==> config.mk <==
export PLATFORM = asap7
export DESIGN_NAME = nibble_rx_flat
export DESIGN_NICKNAME = d
export VERILOG_FILES = /design/src/rtl/nibble_rx_if.sv /design/src/rtl/nibble_rx.sv /design/src/flat_wrapper.sv
export SDC_FILE = /design/constraint.sdc
export NUM_CORES = 1
export LEC_CHECK = 0
export BUFFER_PORTS_ARGS = -buffer_cell BUFx4_ASAP7_75t_R
export CAP_MARGIN = 20
export CORE_MARGIN = 2
export CORE_UTILIZATION = 55
export CORNER = TC
export CTS_CLUSTER_DIAMETER = 8
export DETAILED_ROUTE_END_ITERATION = 10
export PLACE_DENSITY_LB_ADDON = 0.3
export SETUP_SLACK_MARGIN = 20.0
export SLEW_MARGIN = 20
export SYNTH_ARGS = -nofsm -noshare
export SYNTH_HDL_FRONTEND = slang
export SYNTH_SLANG_ARGS = --single-unit
==> constraint.sdc <==
# times in ps, capacitances in fF
create_clock -name clk -period 230 [get_ports clk]
set_input_delay 23 -clock clk [delete_from_list [all_inputs] [get_ports clk]]
set_output_delay 23 -clock clk [all_outputs]
set_load 5 [all_outputs]
==> src/rtl/nibble_rx_if.sv <==
// Serial nibble receive bus: line input plus the parallel load port it drives.
interface nibble_rx_if;
  logic       rx;
  logic [3:0] d;
  logic       load;
  logic       err;
  logic       busy;

  modport master (output rx, input d, load, err, busy);
  modport slave  (input rx, output d, load, err, busy);
endinterface

==> src/rtl/nibble_rx.sv <==
// Framed serial nibble receiver (start, 4 data LSB first, [parity], stop) feeding a load register.
// Define NIBBLE_RX_PARITY_EN to expect an even-parity bit after data bit 3.
module nibble_rx #(
  parameter int unsigned CLKS_PER_BIT = 4
) (
  input logic        clk,
  input logic        rstn,
  nibble_rx_if.slave bus
);

  localparam int unsigned CntW = (CLKS_PER_BIT > 2) ? $clog2(CLKS_PER_BIT) : 1;
  localparam logic [CntW-1:0] HalfLast = CntW'(CLKS_PER_BIT / 2 - 1);
  localparam logic [CntW-1:0] BitLast  = CntW'(CLKS_PER_BIT - 1);
  localparam logic [CntW-1:0] CntOne   = CntW'(1);

  typedef enum logic [2:0] {
    StIdle     = 3'd0,
    StStart    = 3'd1,
    StData     = 3'd2,
    StStop     = 3'd3,
    StWaitHigh = 3'd4
`ifdef NIBBLE_RX_PARITY_EN
    ,
    StParity   = 3'd5
`endif
  } state_e;

  state_e          state_q, state_d;
  logic [CntW-1:0] cnt_q, cnt_d;
  logic [1:0]      idx_q, idx_d;
  logic [3:0]      sr_q, sr_d;
  logic [3:0]      d_q, d_d;
  logic            load_q, load_d;
  logic            err_q, err_d;
  logic            busy_q, busy_d;
`ifdef NIBBLE_RX_PARITY_EN
  logic            par_err_q, par_err_d;
`endif

  always_ff @(posedge clk or negedge rstn) begin
    if (!rstn) begin
      state_q   <= StIdle;
      cnt_q     <= '0;
      idx_q     <= '0;
      sr_q      <= '0;
      d_q       <= '0;
      load_q    <= 1'b0;
      err_q     <= 1'b0;
      busy_q    <= 1'b0;
`ifdef NIBBLE_RX_PARITY_EN
      par_err_q <= 1'b0;
`endif
    end else begin
      state_q   <= state_d;
      cnt_q     <= cnt_d;
      idx_q     <= idx_d;
      sr_q      <= sr_d;
      d_q       <= d_d;
      load_q    <= load_d;
      err_q     <= err_d;
      busy_q    <= busy_d;
`ifdef NIBBLE_RX_PARITY_EN
      par_err_q <= par_err_d;
`endif
    end
  end

  always_comb begin
    state_d   = state_q;
    cnt_d     = cnt_q + CntOne;
    idx_d     = idx_q;
    sr_d      = sr_q;
    d_d       = d_q;
    load_d    = 1'b0;
    err_d     = 1'b0;
`ifdef NIBBLE_RX_PARITY_EN
    par_err_d = par_err_q;
`endif

    case (state_q)
      StIdle: begin
        cnt_d = '0;
`ifdef NIBBLE_RX_PARITY_EN
        par_err_d = 1'b0;
`endif
        if (!bus.rx) state_d = StStart;
      end
      StStart: begin
        // Mid-bit re-check: a start that has gone high again is a glitch, not an error.
        if (cnt_q == HalfLast) begin
          cnt_d   = '0;
          idx_d   = '0;
          state_d = bus.rx ? StIdle : StData;
        end
      end
      StData: begin
        if (cnt_q == BitLast) begin
          cnt_d = '0;
          sr_d  = {bus.rx, sr_q[3:1]};
          idx_d = idx_q + 2'd1;
          if (idx_q == 2'd3) begin
`ifdef NIBBLE_RX_PARITY_EN
            state_d = StParity;
`else
            state_d = StStop;
`endif
          end
        end
      end
`ifdef NIBBLE_RX_PARITY_EN
      StParity: begin
        if (cnt_q == BitLast) begin
          cnt_d     = '0;
          par_err_d = ^{bus.rx, sr_q};
          state_d   = StStop;
        end
      end
`endif
      StStop: begin
        if (cnt_q == BitLast) begin
          cnt_d = '0;
          if (!bus.rx) begin
            err_d   = 1'b1;
            state_d = StWaitHigh;
          end
`ifdef NIBBLE_RX_PARITY_EN
          else if (par_err_q) begin
            err_d   = 1'b1;
            state_d = StIdle;
          end
`endif
          else begin
            d_d     = sr_q;
            load_d  = 1'b1;
            state_d = StIdle;
          end
        end
      end
      StWaitHigh: begin
        // A line held low after a bad stop must not be mistaken for a new start bit.
        cnt_d = '0;
        if (bus.rx) state_d = StIdle;
      end
      default: state_d = StIdle;
    endcase

    busy_d = (state_d != StIdle);
  end

  assign bus.d    = d_q;
  assign bus.load = load_q;
  assign bus.err  = err_q;
  assign bus.busy = busy_q;

endmodule

==> src/flat_wrapper.sv <==
// flat-port wrapper written by rule: the top's interface ports become plain ports
module nibble_rx_flat 
#(
  parameter int unsigned CLKS_PER_BIT = 4
)
  (clk, rstn, bus_rx, bus_d, bus_load, bus_err, bus_busy);
  nibble_rx_if bus_i ();
  input logic clk;
  input logic rstn;
  input wire logic [$bits(bus_i.rx)-1:0] bus_rx;
  output wire logic [$bits(bus_i.d)-1:0] bus_d;
  output wire logic [$bits(bus_i.load)-1:0] bus_load;
  output wire logic [$bits(bus_i.err)-1:0] bus_err;
  output wire logic [$bits(bus_i.busy)-1:0] bus_busy;
  assign bus_i.rx = bus_rx;
  assign bus_d = bus_i.d;
  assign bus_load = bus_i.load;
  assign bus_err = bus_i.err;
  assign bus_busy = bus_i.busy;
  nibble_rx #(.CLKS_PER_BIT(CLKS_PER_BIT)) u_core (.clk(clk), .rstn(rstn), .bus(bus_i));
endmodule
==> results.md, run 1 <==
- The worst hold path belongs to the class primary input to register.
- Summed over all layers, the routed wires come to 291 µm.
- The required time of the critical path is 260 ps.
- In this design, the stage delay of the slowest critical-path cell is 84 ps.
- The routability-driven placement congestion ratio is 0.5065.
- The floorplan step defined a core boundary enclosing 22.56 µm².
- The clock slew seen by the registers of the worst setup and hold paths is between 30 and 40 ps.
- The detailed-route DRC error count is 0.
- The final HPWL from detailed placement is 184 µm.
- The area of the die is 80.66 µm².
- The number of global-route vias before repair is 893.
- Entering global routing, the biggest net connects 19 pins.
- The final-layout setup total negative slack is 0 ps.
- The number of different library cells used by synthesis comes to 27.
- The clock root buffer is BUFx2.
- The share of total power dissipated in the clock network is 0.111.
- The sort of element at the end of the critical path is a register.
- For this run, the detailed router's first-pass iteration total came to 3.
- The switching part of the total power is 0.3889.
- The critical path arrival is 247 ps.
- The detail route stage leaves a number of antenna-violating nets equal to 0.
- Max-cap violations in this run came to 0.
- The overall fraction of global-route tracks in use is 0.04272.
- The H-tree depth is 1.
- Of the total power, combinational logic draws 0.554.
- For this run the aggregate overflow at the end of global routing stands at 0.
- The initial utilization of the core area, before any placement, comes to 0.6051.
- The share of total power in sequential cells is 0.334.
- The library cell contributing the largest single delay on the critical path is DFFASRHQNx1.
- The leakage power summed over all cells is 0.01353 µW.
- TritonCTS built the clock tree.
- The gate count of the mapped netlist is 93.
- The standard-cell row count is 17.
- The worst path in the final design needs a cycle of 217.0 ps, including I/O delays and setup.
- Synthesis inferred 18 register bits.
- The portion of the clock cycle consumed by the worst path in the final layout is 0.9437.
- In the synthesized netlist the async set-or-reset flop fraction comes to 1.000.
- Setup repair after global routing could not meet its margin everywhere.
- The vertical die dimension is roughly 9 µm.
- The number of buffer cells added on primary ports is 9.
- After detailed routing, the number of vias per cell comes to 6.098.
- The run finished with clean final reports.
- The post-route core utilization is 0.8074.
- The worst-case IR drop observed on VDD is 11.17 mV.
- On the final layout, the worst clock skew is 3.431 ps.
- Setup violations remaining at the end of the flow were counted as 0.
- Relative to the synthesized area, the layout overhead comes to 33.44%.
- The horizontal extent of the die is 8.981 µm.
- The signal on the critical path passes through INVx2 > BUFx3 > OR3x1 > AO21x1 > OAI22x1.
- The maximum clock frequency is 4607 MHz.
- The internal power of the cells totals 316.9 µW.
- The register area share after synthesis is 0.5000.
- The final-report hold violation count is 0.
- Of the cells placed in the final design, the portion with a size suffix greater than 1 is 0.4101.
- Among all flip-flop cells after synthesis, the most frequent one is DFFASRHQNx1.
- The power per cell area is 28470 nW/µm².
- The first routing iteration left 21 violations.
- The category of the critical setup timing path is register to register.
- The transition time at the pin with the least slew margin is 76.16 ps.
- Of all nets on the critical path, the largest fanout is 6.
- After the last flow step, the layout net total stands at 143.
- The relative max-transition margin is 0.7620.
- The area of the mapped netlist is 13.65 µm².
- 0 antenna diodes ended up in the layout.
- Each instance of the synthesized netlist takes up on average roughly 0.15 µm².
- Summed over all nets, the switching power comes to 201.6 µW.
- The first-pass GRT wire length is 424 µm.
- The type of origin of the critical path is a register.
- The buffer levels on the longest clock path is 2.
- The via count of the routed design is approximately 1100.
- The Yosys warning count is 1.
- The boundary pin count is 10.
- The filler cells instantiated in the layout total 105.
- In the layout the commonest cells are 18 x DFFASRHQNx1, 18 x TIEHIx1, 16 x BUFx3, 10 x INVx1, 9 x BUFx4.
- The count of final max-slew check failures is 0.
- After detailed routing, the average wire length per cell comes to 1.682 µm.
- The number of clock buffers inserted by TritonCTS is 3.
- The clock insertion delay at the later pin of the skew report is 46 ps.
- The number of sinks handled by clock tree synthesis is 18.
power groups by stage:
stage | combinational [µW] | sequential (µW) | clock, µW
after floorplan | 202 | 173 | 0
final | 287 | 173 | 57.8
after global placement | 228 | 184 | 0
after CTS | 274 | 173 | 57.2
after global routing | 297 | 175 | 61.3
after detailed placement | 231 | 185 | 0
critical path: cells and delay by family (launching register included):
| family | cells | cell delay, ps |
|---|---|---|
| and+or+nand+nor | 1 | 31 |
| buffers and inverters | 2 | 41 |
| AOI/OAI and AO/OA | 2 | 43 |
| DFF | 1 | 84 |
through the flow:
| step | total power, µW | instances | area (µm²) | hold WS, ps | setup slack [ps] |
|---|---|---|---|---|---|
| 2_1_floorplan | 375.2 | 110 | 14.49 | 1.837 | 17.20 |
| 3_3_place_gp | 411.6 | 155 | 16.39 | 31.81 | 13.29 |
| 3_5_place_dp | 416.3 | 155 | 16.39 | 31.91 | 8.676 |
| 4_1_cts | 503.7 | 169 | 17.79 | 6.575 | 19.02 |
| 5_1_grt | 533.7 | 173 | 18.21 | 5.193 | 8.050 |
| 6_report | 518.5 | 173 | 18.21 | 8.388 | 12.96 |
metal layers:
layer / routed length (µm) / global-route usage / vias to the layer above
M1: - / - / 385
M2: 94 / 0.08721 / 590
M3: 152 / 0.08405 / 72
M4: 36 / 0.01860 / 8
M5: 6 / 0.01884 / 0
M6: 0 / 0 / 0
M7: 0 / 0 / -
synth_stat cells (2+ instances only):
| library cell | number | share of area |
|---|---|---|
| INVx1 | 14 | 0.045 |
| OR3x1 | 2 | 0.013 |
| AND2x2 | 8 | 0.051 |
| NOR2x1 | 5 | 0.032 |
| AO21x1 | 6 | 0.038 |
| NAND2x1 | 6 | 0.038 |
| OA21x2 | 5 | 0.037 |
| BUFx6f | 2 | 0.021 |
| OR5x1 | 2 | 0.017 |
| AND4x1 | 5 | 0.037 |
| BUFx3 | 2 | 0.013 |
| OA211x2 | 2 | 0.017 |
| DFFASRHQNx1 | 18 | 0.50 |
| AOI21x1 | 3 | 0.026 |
final cells by class:
| cell class | instances | area (µm²) | share of cell area |
|---|---|---|---|
| clock buffer | 4 | 0.3937 | 0.02162 |
| sequential | 18 | 6.823 | 0.3747 |
| timing repair buffer | 30 | 2.901 | 0.1593 |
| multi-input combinational | 55 | 5.628 | 0.3090 |
| tie | 18 | 0.7873 | 0.04323 |
| inverter | 14 | 0.6853 | 0.03763 |
| tap | 34 | 0.9914 | 0.05444 |
registers in the layout (all words and copies together), names as in the netlist:
signal,flops
u_core.bus.err,1
u_core.bus.busy,1
u_core.idx_q,2
u_core.bus.d,4
u_core.state_q,3
u_core.cnt_q,2
u_core.bus.load,1
u_core.sr_q,4
logic make-up (layout without fill, tap and decap cells):
kind of cell	count (synthesis)	count (layout)	synth area share
simple gates	33	34	0.2286
compound gates	20	20	0.1635
buf+inv	20	48	0.09295
flops	18	18	0.5000
other cells	1	18	0.003205
xor+xnor	1	1	0.01175
worst paths after layout:
check	start	to	slack [ps]	cells after the start
setup / recovery	u_core.state_q[0]$_DFF_PN0_	u_core.idx_q[1]$_DFFE_PN0P_	13	5
hold / removal	bus_rx	u_core.sr_q[3]$_DFFE_PN0P_	8	2
setup reg to reg	u_core.state_q[0]$_DFF_PN0_	u_core.idx_q[1]$_DFFE_PN0P_	13	5
hold reg to reg	u_core.sr_q[0]$_DFFE_PN0P_	u_core.sr_q[0]$_DFFE_PN0P_	58	1
max in group asynchronous	rstn	u_core.state_q[1]$_DFF_PN0_	191	3
min in group asynchronous	rstn	u_core.bus.d[2]$_DFFE_PN0P_	16	3
timing repair:
item                                   4_1_cts  5_1_grt
resized for setup                            3        0
endpoints found under the hold margin       18        0
cloned                                       0        1
hold buffers                                 2        0
setup endpoints to repair                   10       11
setup buffers                                8        3
pin swaps                                    6        7
Note: power is estimated with default switching activity, not from simulation.
==> inputs of run 2 (changes only) <==
- ABC_AREA: default -> 1
- GPL_ROUTABILITY_DRIVEN: default -> 0
==> run 2 against run 1 <==
Effect of this change:
- first-iteration DRC count is 33% lower
- hold slack better by 1.1 ps
- synthesized cell count is 3.2% higher
- power is 23% lower
- final cell count is 2.9% higher
- via count is 14% lower
- wire length is 21% lower
- register-to-register slack better by 9.6 ps
- setup slack better by 9.6 ps
- critical endpoint is now u_core.sr_q[1]$_DFFE_PN0P_
==> results.md, run 2 <==
- The flow ran to the end, and the final reports show no timing, DRC or antenna violations.
- The required time of the critical path is 260 ps (about the same).
- The simple-gate portion of the synthesized area is 0.2863 (+0.05767).
- The total global routing overflow came to 0 (unchanged).
- The starting DRC count in detailed routing is 14 (-33%).
- The critical path arrival was 238 ps (-9 ps).
- The register area share after synthesis came to 0.4855 (-0.01452).
- The worst hold-check path type is primary input to register.
- The combined buffer and inverter count along the critical path is 2 (unchanged).
- The worst-case clock skew came to 3.899 ps (+0.4670 ps).
- The final critical path time including I/O delays and setup came to 207.4 ps (-9.635 ps).
- The pin count of the biggest net entering global routing was 19 (unchanged).
- The gate count of the mapped netlist is 96 (+3.2%).
- The relative max-transition margin is 0.7612 (-0.0007700).
- The final wirelength came to 230 µm (-21%).
- The core region area is 24.14 µm² (+7.0%).
- The largest incremental delay on the critical path is 80 ps (-4 ps).
- The number of sinks handled by clock tree synthesis was 18 (unchanged).
- In the synthesized netlist the dominant register cell turns out to be DFFASRHQNx1.
- Walking the worst path, the cells encountered are BUFx3 > NAND3x2 > INVx3 > NOR2x1 > AO21x2.
- By area, the combinational part of the netlist is dominated by simple AND/OR/NAND/NOR gates.
- The pre-CTS worst setup slack came to 11.17 ps (+2.498 ps).
- The Yosys warning count is 1 (unchanged).
- The transition time at the pin with the least slew margin is 76.41 ps (+0.2464 ps).
- The kind of cell with the highest combined delay along the critical path is flip-flops.
- The fraction of the mapped netlist area in compound gates was 0.1400 (-0.02342).
- The H-tree depth is 1 (unchanged).
- The cell sitting at the root of the clock tree is a BUFx2.
- The worst hold slack came to 9.493 ps (+1.105 ps).
- The maximum resistive drop on vdd is 7.963 mV (-29%).
- The buffer levels on the longest clock path is 2 (unchanged).
- The portion of the clock cycle consumed by the worst path in the final layout came to 0.9018 (-0.04189).
- The initial core utilization was 0.5821 (-0.02292).
- The count of nets left with antenna violations after detail routing is 0 (unchanged).
- The largest individual stage delay along the critical path comes from the cell DFFASRHQNx1.
- The maximum clock frequency is 4821 MHz (+4.6%).
- The clock slew seen by the registers of the worst setup and hold paths is 31 ps (about the same).
- Setup repair after global routing could not meet its margin everywhere.
- The first-pass detailed-route iteration total came to 2 (-1).
- The number of clock buffers inserted by TritonCTS is 3 (unchanged).
- The worst setup path is launched from a register.
- The post-route worst setup slack is 22.59 ps (+9.635 ps).
- The clock insertion delay at the later pin of the skew report is 46 ps (about the same).
- The number of instances in the placed design is 161 (+3.9%).
- The final-report hold violation count is 0 (unchanged).
- The vertical die dimension is 9.055 µm (+0.82%).
- The synthesized area per cell came to 0.1464 µm² (-0.23%).
- The total setup violations reported at the end of the flow is 0 (unchanged).
- Leaving out fill and tap cells, the most frequent cells in the layout are 18 x DFFASRHQNx1, 18 x TIEHIx1, 17 x INVx1, 14 x NAND2x1, 14 x BUFx3.
- In the post-synthesis netlist, the biggest area contributors are DFFASRHQNx1 49%, NAND2x1 9.3%, OAI21x1 7.5%, NOR2x1 6.2%, INVx1 5.6%.
- TritonCTS built the clock tree.
- The overall power of the completed layout came to 397.4 µW (-23%).
- The horizontal extent of the die is 9.055 µm (+0.82%).
- The count of non-filler cells in the finished layout is 178 (+2.9%).
- The number of buffer cells added on primary ports is 9 (unchanged).
- The final-layout setup total negative slack was 0 ps (unchanged).
- The total number of nets in the final design is 146 (+2.1%).
- The via count of the routed design is 903 (-14%).
- The number of storage elements in the synthesis netlist is 18 (unchanged).
- The count of inserted antenna diode cells is 0 (unchanged).
- The final HPWL from detailed placement came to 176.4 µm (-4.1%).
- The first-pass GRT wire length came to 381 µm (-10%).
- The overall fraction of global-route tracks in use was 0.03649 (-0.006233).
- The adder and majority gate portion of the synthesized area is 0 (unchanged).
- The standard-cell row count came to 18 (+1).
- The area of the die was 81.99 µm² (+1.7%).
- The number of global-route vias before repair was 886 (-0.78%).
- The ratio of cells with drive above 1 in the final layout is 0.3451 (-0.06500).
- The highest net fanout along the worst path was 6 (unchanged).
- The number of fill cells in the layout is 116 (+10%).
- The detailed-route DRC error count is 0 (unchanged).
- The boundary pin count is 10 (unchanged).
- The power per cell area was 21230 nW/µm² (-25%).
- The routed wirelength normalized by instance count is 1.292 µm (-23%).
- The xor and xnor fraction of the mapped netlist area is 0.01141 (-0.0003413).
- The area share of the largest cell type after synthesis was 0.4855 (-0.01452).
- The sort of element at the end of the critical path is a register.
- The leakage power summed over all cells is 0.01407 µW (+4.0%).
- The async set-reset flop share out of synthesis is 1.000 (unchanged).
- The category of the critical setup timing path is register to register.
- Compared with the post-synthesis result, the final layout area differs by 33.20%.
- The number of maximum-capacitance violations is 0 (unchanged).
- The mean number of vias per cell was 5.073 (-17%).
- The count of distinct cell types in the synthesized netlist is 20 (-26%).
- The count of final max-slew check failures came to 0 (unchanged).
- The largest area contributor in the netlist is DFFASRHQNx1.
- The area of the mapped netlist was 14.06 µm² (+3.0%).
- Ranked by instance count, the synthesized netlist is headed by 18 x DFFASRHQNx1, 18 x INVx1, 15 x NAND2x1.
- The flop-to-flop setup slack is 23 ps (+10 ps).
-- run 2: cell count changes in the layout (fill, tap and decap cells not counted), sizes merged, moves of 4 or more --
cell and delta:
NAND2 +10, OAI21 +8, INV +6, AND4 -6
NOR2 +6, OA21 -4, BUF -4, AND2 -4
-- run 2: layout make-up --
| type | instances | area, µm² | share of cell area |
|---|---|---|---|
| Sequential cell | 18 | 6.823 | 0.3645 |
| Multi-Input combinational cell | 56 | 6.269 | 0.3349 |
| Timing Repair Buffer | 26 | 2.435 | 0.1301 |
| Tap cell | 36 | 1.050 | 0.05607 |
| Inverter | 20 | 0.9623 | 0.05140 |
| Tie cell | 18 | 0.7873 | 0.04206 |
| Clock buffer | 4 | 0.3937 | 0.02103 |
-- run 2: cells by family (layout without fill, tap and decap cells) --
| family | Yosys count | count (layout) |
|---|---|---|
| AND/OR/NAND/NOR | 37 | 37 |
| buffers and inverters | 21 | 50 |
| AO/OA/AOI/OAI | 18 | 18 |
| flip-flops | 18 | 18 |
| other | 1 | 18 |
| XOR/XNOR | 1 | 1 |
-- run 2: timing repair --
item,CTS,global route
setup endpoints to repair,12,11
pin swaps,5,4
setup buffers,6,5
endpoints found under the hold margin,18,0
hold buffers,2,0
resized for setup,1,2
-- run 2: stage by stage --
stage / cell area [µm²] / util
6_report: 18.72 / 0.7754
5_1_grt: 18.72 / 0.7754
4_1_cts: 18.21 / 0.7542
3_5_place_dp: 17.03 / 0.7053
3_3_place_gp: 17.03 / 0.7053
2_1_floorplan: 14.80 / -
-- run 2: worst paths after layout --
path,from,depth (start not counted),end
min in group asynchronous,rstn,3,u_core.bus.d[2]$_DFFE_PN0P_
max reg2reg,u_core.state_q[0]$_DFF_PN0_,5,u_core.sr_q[1]$_DFFE_PN0P_
min reg2reg,u_core.sr_q[2]$_DFFE_PN0P_,1,u_core.bus.d[2]$_DFFE_PN0P_
min,bus_rx,2,u_core.sr_q[3]$_DFFE_PN0P_
max in group asynchronous,rstn,3,u_core.state_q[0]$_DFF_PN0_
max,u_core.state_q[0]$_DFF_PN0_,5,u_core.sr_q[1]$_DFFE_PN0P_
-- run 2: layer usage --
layer  global-route usage  vias to the layer above  wire (µm)
M7                      0                        -          0
M6                      0                        0          0
M5                0.01498                        0          9
M4                0.01121                        9         16
M3                0.07743                       43        124
M2                0.07304                      492         80
M1                      -                      359          -
-- run 2: worst reg2reg max path, stage by stage, from the launching register on --
cell and delay, ps:
DFFASRHQNx1 80, BUFx3 35, NAND3x2 28, INVx3 19, NOR2x1 12, AO21x2 17
-- run 2: power breakdown --
group          switching [µW]  total, µW  internal [µW]
sequential               23.9        129            106
combinational             121        211           90.5
clock                    28.6       56.6           28.0
total                     173        397            224
==> inputs of run 3 (changes only) <==
- REMOVE_ABC_BUFFERS: default -> 1
==> run 3 against run 2 <==
Effect of this change:
- combinational power rose by 5%
- flip-flop and latch count is the same
- critical path depth is 1 higher
- critical path type unchanged
- clock power fell by 30%
- clock skew down 0.51 ps
- largest cell class unchanged
- first-iteration DRC count increased by 7.1%
- setup slack got worse by 4.4 ps
- wire length fell by 2.2%
==> results.md, run 3 (synthesis results as in run 2) <==
- The highest net fanout along the worst path is 6 (unchanged).
- Leaving out fill and tap cells, the most frequent cells in the layout are 18 x INVx1, 18 x DFFASRHQNx1, 18 x TIEHIx1, 14 x BUFx3, 13 x NAND2x1.
- The kind of cell adding the most delay to the critical path is flip-flops.
- The instance area at placement is 17.03 µm² (unchanged).
- The worst hold path begins at bus_rx.
- The number of maximum-capacitance violations was 0 (unchanged).
- The leakage power summed over all cells was 0.01466 µW (+4.2%).
- The clock root buffer is BUFx2.
- The clock insertion delay at the later pin of the skew report is 44 ps (-2 ps).
- The count of cell instances traversed by the critical path is 6 (+1).
- The largest incremental delay on the critical path is 77 ps (-3 ps).
- The pin count of the biggest net entering global routing was 19 (unchanged).
- The most numerous cell type found on the critical path is BUFx6f.
- The depth of the worst hold-timing path was 2 (unchanged).
- The count of nets left with antenna violations after detail routing was 0 (unchanged).
- The cell-internal power was 217.7 µW (-2.8%).
- The total global routing overflow was 0 (unchanged).
- The worst min-delay path endpoint is u_core.sr_q[3]$_DFFE_PN0P_.
- The final-layout setup total negative slack is 0 ps (unchanged).
- The critical path goes through INVx4 > BUFx6f > NOR3x2 > NAND3x2 > BUFx6f > OAI21x1.
- The peak-usage layer in the global routing report is M3.
- The initial core utilization is 0.5821 (unchanged).
- The power per cell area is 20610 nW/µm² (-2.9%).
- The number of buffer cells added on primary ports came to 9 (unchanged).
- The transition time at the pin with the least slew margin is 77.77 ps (+1.357 ps).
- The horizontal extent of the die is 9.055 µm (unchanged).
- The buffer levels on the longest clock path came to 2 (unchanged).
- The category of the critical setup timing path is register to register.
- The mean number of vias per cell is 5.056 (-0.34%).
- The worst setup path is captured at a register.
- The area growth from synthesis to layout is 34.75%.
- The flop-to-flop setup slack came to 18 ps (-4 ps).
- The final wirelength is 225 µm (-2.2%).
- The vertical die dimension is 9.055 µm (unchanged).
- The net switching power came to 172.5 µW (-0.45%).
- The worst-case clock skew is 3.388 ps (-0.5110 ps).
- The M2 usage is 0.07265 (-0.0003853).
- The combined buffer and inverter count along the critical path is 3 (+1).
- The type of origin of the critical path is a register.
- The TritonCTS clock tree is built.
- The final HPWL from detailed placement was 166.6 µm (-5.6%).
- The number of global-route vias before repair is 867 (-2.1%).
- The first-pass detailed-route iteration total came to 2 (unchanged).
- The core region area is 24.14 µm² (unchanged).
- The required time of the critical path came to 255 ps (-5 ps).
- The total setup violations reported at the end of the flow is 0 (unchanged).
- The H-tree depth is 1 (unchanged).
- The total number of nets in the final design is 148 (+1.4%).
- The number of cell instances on the worst register-to-register path is 6 (+1).
- The number of fill cells in the layout is 116 (unchanged).
- Setup repair after global routing could not meet its margin everywhere.
- The endpoint of the most critical register-to-register path is u_core.bus.d[1]$_DFFE_PN0P_.
- The share of total power in sequential cells is 0.329 (+0.003).
- The maximum clock frequency is 4720 MHz (-2.1%).
- The standard-cell row count was 18 (unchanged).
- The detailed-route DRC error count is 0 (unchanged).
- The final critical path time including I/O delays and setup is 211.8 ps (+4.433 ps).
- The overall fraction of global-route tracks in use is 0.03491 (-0.001580).
- The critical path arrival is 237 ps (about the same).
- The part of the total power dissipated in the clock network is 0.102 (-0.040).
- The portion of the clock cycle consumed by the worst path in the final layout is 0.9211 (+0.01927).
- The number of sinks handled by clock tree synthesis is 18 (unchanged).
- For this design, the slowest cell found on the critical path is DFFASRHQNx1.
- The first-pass GRT wire length is 365 µm (-4.2%).
- The boundary pin count is 10 (unchanged).
- The count of final max-slew check failures is 0 (unchanged).
- The switching part of the total power is 0.4420 (+0.005930).
- The run finished with clean final reports.
- The starting DRC count in detailed routing is 15 (+1).
- The M3 usage in global routing is 0.07435 (-0.003082).
- The number of clock buffers inserted by TritonCTS is 3 (unchanged).
- The routed wirelength normalized by instance count was 1.257 µm (-2.7%).
- The ratio of cells with drive above 1 in the final layout is 0.3497 (+0.004580).
- The clock slew seen by the registers of the worst setup and hold paths is 29 ps (-2 ps).
- The area of the die is 81.99 µm² (unchanged).
- The maximum resistive drop on vdd is 7.008 mV (-12%).
- The worst register-to-register path begins at u_core.state_q[2]$_DFF_PN0_.
- The count of inserted antenna diode cells is 0 (unchanged).
- The M4 track utilization from global routing was 0.01019 (-0.001019).
- The tightest min-delay check is of the primary input to register type.
- The via count of the routed design is 905 (+0.22%).
- The overall power of the completed layout is 390.3 µW (-1.8%).
- The combinational group share of total power is 0.570 (+0.038).
- The cell area after layout is 18.94 µm² (+1.2%).
- The final-report hold violation count is 0 (unchanged).
- The relative max-transition margin is 0.7570 (-0.004242).
## run 3: cell type report
type / instances / area [µm²] / area share
sequential: 18 / 6.823 / 0.3603
multi-input combinational: 56 / 6.386 / 0.3372
timing repair buffer: 28 / 2.726 / 0.1440
tap: 36 / 1.050 / 0.05543
inverter: 20 / 0.9477 / 0.05004
tie: 18 / 0.7873 / 0.04157
clock buffer: 3 / 0.2187 / 0.01155
## run 3: power by group through the flow
| stage | clock [µW] | sequential [µW] | combinational [µW] |
|---|---|---|---|
| finish | 39.6 | 128 | 222 |
| CTS | 40.3 | 127 | 211 |
| global route | 42.2 | 130 | 233 |
| detailed placement | 0 | 137 | 178 |
| floorplan | 0 | 142 | 137 |
| global placement | 0 | 137 | 177 |
## run 3: per-layer routing
layer  wire length (µm)  part of all wire
M7                    0                 0
M6                    0                 0
M5                    7             0.031
M4                   21             0.093
M3                  114              0.51
M2                   82              0.36
## run 3: worst max-delay path by stage
stage | from | end | slack [ps]
after floorplan | u_core.state_q[0]$_DFF_PN0_ | u_core.bus.d[3]$_DFFE_PN0P_ | 10
after global placement | u_core.state_q[2]$_DFF_PN0_ | u_core.sr_q[1]$_DFFE_PN0P_ | 9
after CTS | u_core.state_q[2]$_DFF_PN0_ | u_core.bus.d[1]$_DFFE_PN0P_ | 18
final | u_core.state_q[2]$_DFF_PN0_ | u_core.bus.d[1]$_DFFE_PN0P_ | 18
after detailed placement | u_core.state_q[2]$_DFF_PN0_ | u_core.sr_q[3]$_DFFE_PN0P_ | 5
after global routing | u_core.state_q[2]$_DFF_PN0_ | u_core.bus.d[1]$_DFFE_PN0P_ | 12
## run 3: what timing repair did
item	CTS	global route
hold endpoints to repair	18	0
setup buffers	9	4
endpoints found under the setup margin	11	10
hold buffers	2	0
gates resized for setup	1	4
pin swaps	4	7
## run 3: stage by stage
stage / std cells / setup WS [ps] / hold WS (ps) / utilization
after floorplan: 112 / 9.774 / 1.837 / -
after global placement: 161 / 9.375 / 31.65 / 0.7053
after detailed placement: 161 / 5.100 / 31.95 / 0.7053
after CTS: 175 / 17.66 / 11.69 / 0.7603
after global routing: 179 / 12.47 / 12.06 / 0.7844
final: 179 / 18.16 / 13.58 / 0.7844
